<file path="src/rtl/fwd_select_gen.sv">
// Operand-forwarding select generator with load-use stall detection.
// Tracks EX/MEM destinations internally and registers per-source selects into EX.
module fwd_select_gen #(
  parameter int unsigned REG_ADDR_BITS = 5
) (
  input  logic                     clk,
  input  logic                     rst_n,
  input  logic                     id_valid,
  input  logic [REG_ADDR_BITS-1:0] id_rs,
  input  logic [REG_ADDR_BITS-1:0] id_rt,
  input  logic                     id_uses_rs,
  input  logic                     id_uses_rt,
  input  logic [REG_ADDR_BITS-1:0] id_dst,
  input  logic                     id_reg_write,
  input  logic                     id_mem_read,
  input  logic                     flush,
  output logic                     stall,
  output logic [1:0]               ex_sel_a,
  output logic [1:0]               ex_sel_b
);

  typedef enum logic [1:0] {
    SEL_RF    = 2'b00,
    SEL_EXMEM = 2'b01,
    SEL_MEMWB = 2'b10
  } fwd_sel_e;

  logic                     ex_v_q,   ex_v_d;
  logic [REG_ADDR_BITS-1:0] ex_dst_q, ex_dst_d;
  logic                     ex_wr_q,  ex_wr_d;
  logic                     ex_ld_q,  ex_ld_d;
  logic                     mem_v_q,  mem_v_d;
  logic [REG_ADDR_BITS-1:0] mem_dst_q, mem_dst_d;
  logic                     mem_wr_q, mem_wr_d;
  fwd_sel_e                 sel_a_q, sel_a_d;
  fwd_sel_e                 sel_b_q, sel_b_d;

  logic ex_prod_rs, ex_prod_rt, mem_prod_rs, mem_prod_rt;
  logic load_hazard, load_ex;

  always_comb begin
    ex_prod_rs  = ex_v_q  && ex_wr_q  && (ex_dst_q  == id_rs) && (id_rs != '0);
    ex_prod_rt  = ex_v_q  && ex_wr_q  && (ex_dst_q  == id_rt) && (id_rt != '0);
    mem_prod_rs = mem_v_q && mem_wr_q && (mem_dst_q == id_rs) && (id_rs != '0);
    mem_prod_rt = mem_v_q && mem_wr_q && (mem_dst_q == id_rt) && (id_rt != '0);
  end

  always_comb begin
    load_hazard = ex_v_q && ex_ld_q && (ex_dst_q != '0) &&
                  ((id_uses_rs && (id_rs == ex_dst_q)) ||
                   (id_uses_rt && (id_rt == ex_dst_q)));
    stall   = id_valid && !flush && load_hazard;
    load_ex = id_valid && !flush && !stall;
  end

  // Bubbles (stall, flush, invalid) carry 00 selects; EX producer beats MEM producer.
  always_comb begin
    sel_a_d = SEL_RF;
    sel_b_d = SEL_RF;
    if (load_ex && id_uses_rs) begin
      if (ex_prod_rs)       sel_a_d = SEL_EXMEM;
      else if (mem_prod_rs) sel_a_d = SEL_MEMWB;
    end
    if (load_ex && id_uses_rt) begin
      if (ex_prod_rt)       sel_b_d = SEL_EXMEM;
      else if (mem_prod_rt) sel_b_d = SEL_MEMWB;
    end
  end

  always_comb begin
    mem_v_d   = ex_v_q;
    mem_dst_d = ex_dst_q;
    mem_wr_d  = ex_wr_q;
    ex_v_d    = load_ex;
    ex_dst_d  = id_dst;
    ex_wr_d   = id_reg_write;
    ex_ld_d   = id_mem_read;
  end

  always_ff @(posedge clk or negedge rst_n) begin
    if (!rst_n) begin
      ex_v_q    <= 1'b0;
      ex_dst_q  <= '0;
      ex_wr_q   <= 1'b0;
      ex_ld_q   <= 1'b0;
      mem_v_q   <= 1'b0;
      mem_dst_q <= '0;
      mem_wr_q  <= 1'b0;
      sel_a_q   <= SEL_RF;
      sel_b_q   <= SEL_RF;
    end else begin
      ex_v_q    <= ex_v_d;
      ex_dst_q  <= ex_dst_d;
      ex_wr_q   <= ex_wr_d;
      ex_ld_q   <= ex_ld_d;
      mem_v_q   <= mem_v_d;
      mem_dst_q <= mem_dst_d;
      mem_wr_q  <= mem_wr_d;
      sel_a_q   <= sel_a_d;
      sel_b_q   <= sel_b_d;
    end
  end

  assign ex_sel_a = sel_a_q;
  assign ex_sel_b = sel_b_q;

endmodule

</file>
<file path="config.mk">
export PLATFORM = asap7
export DESIGN_NAME = fwd_select_gen
export DESIGN_NICKNAME = d
export VERILOG_FILES = /design/src/rtl/fwd_select_gen.sv
export SDC_FILE = /design/constraint.sdc
export NUM_CORES = 1
export LEC_CHECK = 0
export ABC_CLOCK_PERIOD_IN_PS = 262
export BUFFER_PORTS_ARGS = -buffer_cell BUFx2_ASAP7_75t_R
export CAP_MARGIN = 30
export CORE_MARGIN = 1
export CORE_UTILIZATION = 55
export CORNER = BC
export DETAILED_ROUTE_END_ITERATION = 12
export PLACE_DENSITY = 0.79
export SETUP_SLACK_MARGIN = 50.0
export SKIP_LAST_GASP = 1
export SYNTH_ARGS = -nofsm -noshare
export SYNTH_HDL_FRONTEND = slang
export SYNTH_SLANG_ARGS = --single-unit
export TNS_END_PERCENT = 20
</file>
<file path="constraint.sdc">
# times in ps, capacitances in fF
create_clock -name clk -period 262 [get_ports clk]
set_input_delay 26.2 -clock clk [delete_from_list [all_inputs] [get_ports clk]]
set_output_delay 26.2 -clock clk [all_outputs]
set_load 2 [all_outputs]
</file>
# [After elaboration in Yosys (flattened, before gate mapping)]
# Cells that the tools add are included.
[classes] n_mux=6 n_reduce_logical=26 eq_ne=6
[op_table] op="== test 5 bit" n=6
[op_table] op="logical AND 1 bit" n=20
[op_table] op="nonzero test 5 bit" n=3
[op_table] op="two-way mux 2 bit" n=6
[op_table] op="zero test 1 bit" n=2
[op_table] op="logical OR 1 bit" n=1
[totals] elab_cells=47 register_bits=19 input_bits=23

# [Longest topological paths before layout]
# Gate-level depths: netlist of run 1.
[depth] depth_word=9 depth_mapped=5 mapped_depth_nobuf=5

# [Worst setup path after synthesis of run 1]
# No wires, ideal clock.
[synth_path] kind="register to output" start="reg ex_dst_q[3]" end="out stall" stages_incl_launch_ff=6 arrival_ps=154.4 path_slack_ps=81.4 cell_sequence="DFFASRHQNx1 > XOR2x2 > AND5x2 > AO32x1 > NAND2x2 > INVx1"
[synth_between] elab_chain_cells=5
[synth_rtl] element="start, declared" line_no="29" text="logic [REG_ADDR_BITS-1:0] ex_dst_q, ex_dst_d;"
[synth_rtl] element="start signal, assigned" line_no="93" text="ex_dst_q <= ex_dst_d;"
[synth_rtl] element="== test 5 bit, on equally long branches" line_no="50, 51"
[synth_rtl] element="logical AND 1 bit, on equally long branches" line_no="50, 51"
[synth_rtl] element="logical OR 1 bit" line_no="50" text="((id_uses_rs && (id_rs == ex_dst_q)) ||"
[synth_rtl] element="logical AND 1 bit *" line_no="49" text="load_hazard = ex_v_q && ex_ld_q && (ex_dst_q != '0) &&"
[synth_rtl] element="logical AND 1 bit *" line_no="52" text="stall = id_valid && !flush && load_hazard;"
[synth_rtl] element="end, declared" line_no="17" text="output logic stall,"
# Every way passes the cells marked *; elsewhere a longest branch is shown, timed or not.

# [Worst setup path in the final report of run 1]
[layout_path] start="reg ex_dst_q[1]" end="out stall"
# Same word-level chain as after synthesis.

==> flow_summary_export.csv, run 1 <==
group,metric,value,unit
place,dp.final_hpwl,206,um
clock_network,cts_tree,"built",
grt,grt_pass1_wl,448,um
detailed_routing,antenna_left,0,
detailed_routing,wl_m4,28,um
synthesis,netlist_instances,79,
detailed_routing,vias,985,
synthesis,synth_ff_type,"DFFASRHQNx1",
setup_path,critPathMaxFanout,4,
floorplanning,die-width,7.07,um
sta,hold_ws,2.57,ps
synthesis,ys_top_cells_by_count,"DFFASRHQNx1 (19), XOR2x2 (18), INVx1 (16)",
synthesis,ys_seq_area_frac,0.510,
synthesis,synth_compound_area_frac,0.0362,
power,cellLeakagePower,10.2,nW
clock_network,numCtsBuffers,3,
clock_network,clk_latency,34,ps
sta,setup_viol,0,
cells_and_area,syn2layout_area_growth,43.1,%
synthesis,synth_most_common_cell,"DFFASRHQNx1",
detailed_routing,dr.pass1.iters,3,
cells_and_area,antenna_cells,0,
floorplanning,ios,28,
detailed_routing,drc,0,
setup_path,crit_start,"ex_dst_q[1]",
synthesis,synth_comb_area_leader,"XOR/XNOR gates",
synthesis,avgSynthCellArea,0.179,um^2
sta,fin_ws,38.2,ps
synthesis,synth_seq_cells,19,
synthesis,ys_types,19,
sta,maxSlewHeadroom,0.819,
floorplanning,num_rows,18,
synthesis,synth_xor_area_frac,0.205,
detailed_routing,wl_per_cell,1.49,um
setup_path,worst_ep_required_time,236,ps
setup_path,critical_path_class,"reg2out",
synthesis,yosys.area_share.adder,0,
synthesis,yosysWarnings,1,
setup_path,cp.arrival,198,ps
place,place_inst,160,
clock_network,clkSlewWorstSetupHoldPaths,23,ps
floorplanning,start_util,0.578,
grt,grt_max_degree,20,
power,p_switching,0.0000574,W
power,power_density,9440,nW/um^2
job,drv_cap,0,
power,p_int,0.000133,W
cells_and_area,layoutNonFillerInstCount,189,
outcome,status,"complete, no violations",
sta,slew_viol_final,0,
synthesis,synth_area_leaders,"DFFASRHQNx1 (51%), XOR2x2 (20%), AND5x2 (6.2%)",
clock_network,clockBufferDepth,2,
hold_path,min_path_type,"in2reg",
synthesis,syn_area,14.1,um^2
detailed_routing,m3WireLength,150,um
clock_network,clock-root-buffer,"BUFx2",
power,ir_worst_vdd,3.79,mV
clock_network,cts_max_level,1,
setup_path,start_kind,"flip-flop",
power,p_sw_frac,0.301,
detailed_routing,wl_m2,86,um
setup_path,r2r_start,"ex_dst_q[1]",
grt,track_usage,0.0732,
detailed_routing,totalWireLength,282,um
setup_path,rrSetupSlack,54,ps
sta,worst_pin_slew,58.0,ps
detailed_routing,via_per_inst,5.21,
grt,gr-total-overflow,0,
place,place.gp.congestion,0.503,
floorplanning,dieArea,49.9,um^2
synthesis,synth_largest_area_cell,"DFFASRHQNx1",
sta,min_period_over_period,0.854,
sta,period_needed,224,ps
sta,fin_skew,2.18,ps
floorplanning,core-area,24.4,um^2
setup_path,reg2reg_to,"ex_sel_b[0]",
sta,max_freq,4470,MHz
setup_path,endpoint,"stall",
setup_path,cp-end-kind,"output port",
place,port_buffers,27,
power,pwr-share-seq,0.458,
synthesis,ys_async_sr_fraction,1.00,
synthesis,synth-simple-area-share,0.196,
clock_network,clock_sinks,19,
cells_and_area,drive_gt1_frac,0.549,
sta,hold_violations,0,
place,post-place-ws,63.7,ps
synthesis,synth_top_area_frac,0.510,
power,p_comb_frac,0.259,
sta,finalSetupTns,0,ps
cells_and_area,final_nets,177,
sta,grt_setup_unrepaired,"true",
floorplanning,die_h,7.07,um
detailed_routing,drt-initial-drc-count,22,
cells_and_area,n_fill_cell,107,
power,clkPwrFrac,0.283,
setup_path,reg2regPathDepth,7,
grt,grt_pass1_vias,1026,
-- per-stage QoR --
stage	area, um^2	utilization	total power (W)
after floorplan	14.9	-	0.000116
after global placement	17.9	0.734	0.000129
final	20.2	0.827	0.000191
after detailed placement	17.9	0.734	0.000130
after CTS	19.5	0.799	0.000187
after global routing	20.2	0.827	0.000196
-- what timing repair did --
item,4_1_cts,5_1_grt
pin swaps,7,3
gates cloned,0,0
resized for setup,1,0
hold endpoints to repair,26,7
hold buffers,8,7
setup buffers,8,2
endpoints found under the setup margin,1,1
-- worst max-delay path, cell delays in order (launching register included) --
cell and delay [ps]:
DFFASRHQNx1 55, XOR2x2 30, AND5x2 26, AO32x1 24, NAND2x2 8, INVx1 7, BUFx3 13
-- final cells by class --
cell class | instances | area (um^2) | area share
clock buffers | 4 | 0.292 | 0.0144
inverters | 16 | 0.700 | 0.0347
multi-input cells | 43 | 6.17 | 0.305
flip-flops and latches | 19 | 7.20 | 0.357
well taps | 36 | 1.05 | 0.0520
tie cells | 19 | 0.831 | 0.0412
repair buffers | 52 | 3.95 | 0.196
-- power by group through the flow --
stage               Sequential, W  Clock (W)  Combinational (W)
global placement        0.0000901          0          0.0000393
finish                  0.0000873  0.0000539          0.0000494
global route            0.0000876  0.0000577          0.0000510
CTS                     0.0000872  0.0000540          0.0000461
detailed placement      0.0000902          0          0.0000399
floorplan               0.0000896          0          0.0000260
-- state kept, by name, indices dropped and copies added, names as in the netlist --
register	cells
ex_wr_q	1
ex_dst_q	5
mem_v_q	1
mem_dst_q	5
ex_sel_a	2
ex_sel_b	2
mem_wr_q	1
ex_v_q	1
ex_ld_q	1
-- cell usage in the layout, fill, tap and decap left out --
master / count
DFFASRHQNx1: 19
INVx1: 16
AND5x1: 3
AND5x2: 3
NAND2x1: 1
OA22x2: 1
TIEHIx1: 19
AND4x2: 2
BUFx2: 45
XOR2x2: 18
OA21x2: 1
OR5x1: 2
NAND2x2: 1
AO32x1: 1
AND2x2: 1
OR2x2: 1
OR4x1: 1
NOR2x1: 3
AND4x1: 3
AO221x1: 1
BUFx3: 11
-- worst min-delay path by stage --
| stage | from | to | cells past startpoint |
|---|---|---|---|
| after global routing | id_uses_rs | ex_sel_a[0] | 2 |
| after global placement | id_dst[3] | ex_dst_q[3] | 1 |
| after floorplan | rst_n | ex_dst_q[0] | 0 |
| final | id_uses_rs | ex_sel_a[0] | 2 |
| after CTS | id_dst[0] | ex_dst_q[0] | 2 |
| after detailed placement | id_mem_read | ex_ld_q | 1 |
-- cells by family (layout without fill, tap and decap cells) --
group / count (synthesis) / in the layout
AND/OR/NAND/NOR: 21 / 21
AO/OA/AOI/OAI: 4 / 4
XOR/XNOR: 18 / 18
flip-flops: 19 / 19
other: 1 / 19
buffers and inverters: 16 / 72
-- layer usage --
metal,part of all wire,global-route usage,vias up
M2,0.30,0.128,513
M7,0,0,-
M3,0.53,0.161,62
M5,0.060,0.0384,0
M1,-,-,393
M4,0.099,0.0309,17
M6,0,0,0
(Power assumes the default switching activity.)
==> inputs of run 2 (changes only) <==
ABC_CLOCK_PERIOD_IN_PS = 247   (was 262)
CORE_UTILIZATION = 52   (was 55)
CTS_CLUSTER_DIAMETER = 40   (was not set)
PLACE_DENSITY = 0.75   (was 0.79)
clock period = 247 ps   (was 262 ps; I/O delays follow)
==> flow_summary_export.csv, run 2 (synthesis results as in run 1) <==
group,metric,value,unit
outcome,status,"complete, no violations",
setup_path,crit_cells,7,
setup_path,path_common_cell,"BUFx3",
sta,hold_ws,5.55,ps
setup_path,cp_slowest_cell,"DFFASRHQNx1",
floorplanning,die-width,7.21,um
detailed_routing,wl_m2,79,um
grt,grt_pass1_vias,1041,
sta,period_needed,225,ps
grt,gr-total-overflow,0,
floorplanning,ios,28,
cells_and_area,syn2layout_area_growth,42.3,%
detailed_routing,wl_m4,26,um
sta,finalSetupTns,0,ps
power,ir_worst_vdd,5.01,mV
clock_network,cts_max_level,1,
floorplanning,die_h,7.21,um
detailed_routing,via_per_inst,5.22,
sta,maxSlewHeadroom,0.818,
setup_path,critical_path_class,"reg2out",
sta,worst_pin_slew,58.3,ps
setup_path,start_kind,"flip-flop",
clock_network,clock-root-buffer,"BUFx2",
place,port_buffers,27,
cells_and_area,layout_commonest_cell,"BUFx2",
sta,slew_viol_final,0,
grt,track_usage,0.0685,
sta,setup_viol,0,
clock_network,numCtsBuffers,3,
sta,hold_violations,0,
sta,grt_setup_unrepaired,"true",
detailed_routing,totalWireLength,267,um
setup_path,critPathBufInv,3,
place,place.gp.congestion,0.494,
hold_path,min_path_type,"in2async",
detailed_routing,vias,970,
cells_and_area,drive_gt1_frac,0.540,
detailed_routing,dr.pass1.iters,3,
sta,fin_skew,2.65,ps
setup_path,cp_top_family,"flip-flops",
cells_and_area,n_fill_cell,107,
grt,grt_pass1_wl,425,um
setup_path,critPathMaxFanout,3,
cells_and_area,final_cell_mix,"BUFx2 (45), DFFASRHQNx1 (19), TIEHIx1 (19), XOR2x2 (18), INVx1 (16)",
setup_path,worst_ep_required_time,222,ps
floorplanning,start_util,0.566,
job,drv_cap,0,
setup_path,worstPathCellList,"BUFx3 -> XOR2x2 -> AND4x1 -> AO32x1 -> NAND2x2 -> INVx1 -> BUFx3",
cells_and_area,final_nets,174,
detailed_routing,drc,0,
clock_network,clock_sinks,19,
clock_network,clockBufferDepth,2,
cells_and_area,final_util,0.805,
setup_path,reg2regPathDepth,7,
detailed_routing,m3WireLength,147,um
power,power_density,11200,nW/um^2
setup_path,cp.arrival,200,ps
sta,max_freq,4450,MHz
cells_and_area,reg_top3,"ex_dst_q x5, mem_dst_q x5",
grt,grt_max_degree,20,
detailed_routing,drt-initial-drc-count,34,
floorplanning,num_rows,18,
clock_network,clkSlewWorstSetupHoldPaths,24,ps
place,dp.final_hpwl,204,um
floorplanning,dieArea,52.0,um^2
power,cellLeakagePower,10.0,nW
sta,min_period_over_period,0.910,
setup_path,cp-end-kind,"output port",
detailed_routing,antenna_left,0,
clock_network,cts_tree,"built",
cells_and_area,antenna_cells,0,
floorplanning,core-area,24.9,um^2
detailed_routing,wl_per_cell,1.44,um
clock_network,clk_latency,34,ps
setup_path,slowest_delay,49,ps
-- run 2: cell types whose count changed in the layout (fill, tap and decap cells not counted), sizes merged --
cell  delta
BUF      -3
-- run 2: stage by stage --
stage	area, um^2	cells	power (W)	worst slack, ps
final	20.1	186	0.000224	22.1
after global routing	20.1	186	0.000230	17.0
after CTS	20.0	185	0.000224	24.0
after detailed placement	17.9	160	0.000138	51.8
after global placement	17.9	160	0.000137	54.3
after floorplan	14.9	97	0.000123	67.0
-- run 2: worst register-to-register path, stage by stage, from the launching register on --
cell and delay (ps):
DFFASRHQNx1 49, BUFx3 19, XOR2x2 19, AND4x1 14, AO32x1 28, NAND2x2 12
BUFx3 17, AND5x2 28
-- run 2: routing by layer --
layer,track usage,vias up,part of all wire
M1,-,387,-
M2,0.117,511,0.30
M3,0.161,55,0.55
M4,0.0262,17,0.097
M5,0.0285,0,0.049
M6,0,0,0
M7,0,-,0
-- run 2: area by class of cell --
type,count,area (um^2),share of cell area
flip-flops and latches,19,7.20,0.359
repair buffers,49,3.67,0.183
well taps,36,1.05,0.0523
clock buffers,4,0.452,0.0225
inverters,16,0.700,0.0349
multi-input cells,43,6.17,0.307
tie cells,19,0.831,0.0414
-- run 2: worst paths after layout --
path / start / endpoint / slack (ps)
worst max-delay path: ex_dst_q[1] / stall / 22
worst min-delay path: rst_n / ex_dst_q[1] / 6
worst max register to register: ex_dst_q[1] / ex_sel_b[0] / 50
worst min register to register: ex_wr_q / mem_wr_q / 36
max in group asynchronous: rst_n / ex_sel_b[0] / 228
min in group clk: id_dst[4] / ex_dst_q[4] / 10
-- run 2: power breakdown --
part / switching (W) / leakage [nW] / total (W) / internal [W]
Sequential: 0.00000440 / 2.17 / 0.0000926 / 0.0000881
Combinational: 0.0000204 / 7.49 / 0.0000510 / 0.0000306
Clock: 0.0000371 / 0.359 / 0.0000809 / 0.0000438
-- run 2: timing repair --
item	CTS	global route
gates resized for setup	1	0
setup endpoints to repair	1	2
hold endpoints to repair	26	1
setup buffers	6	0
hold buffers	15	1
pin swaps	7	2
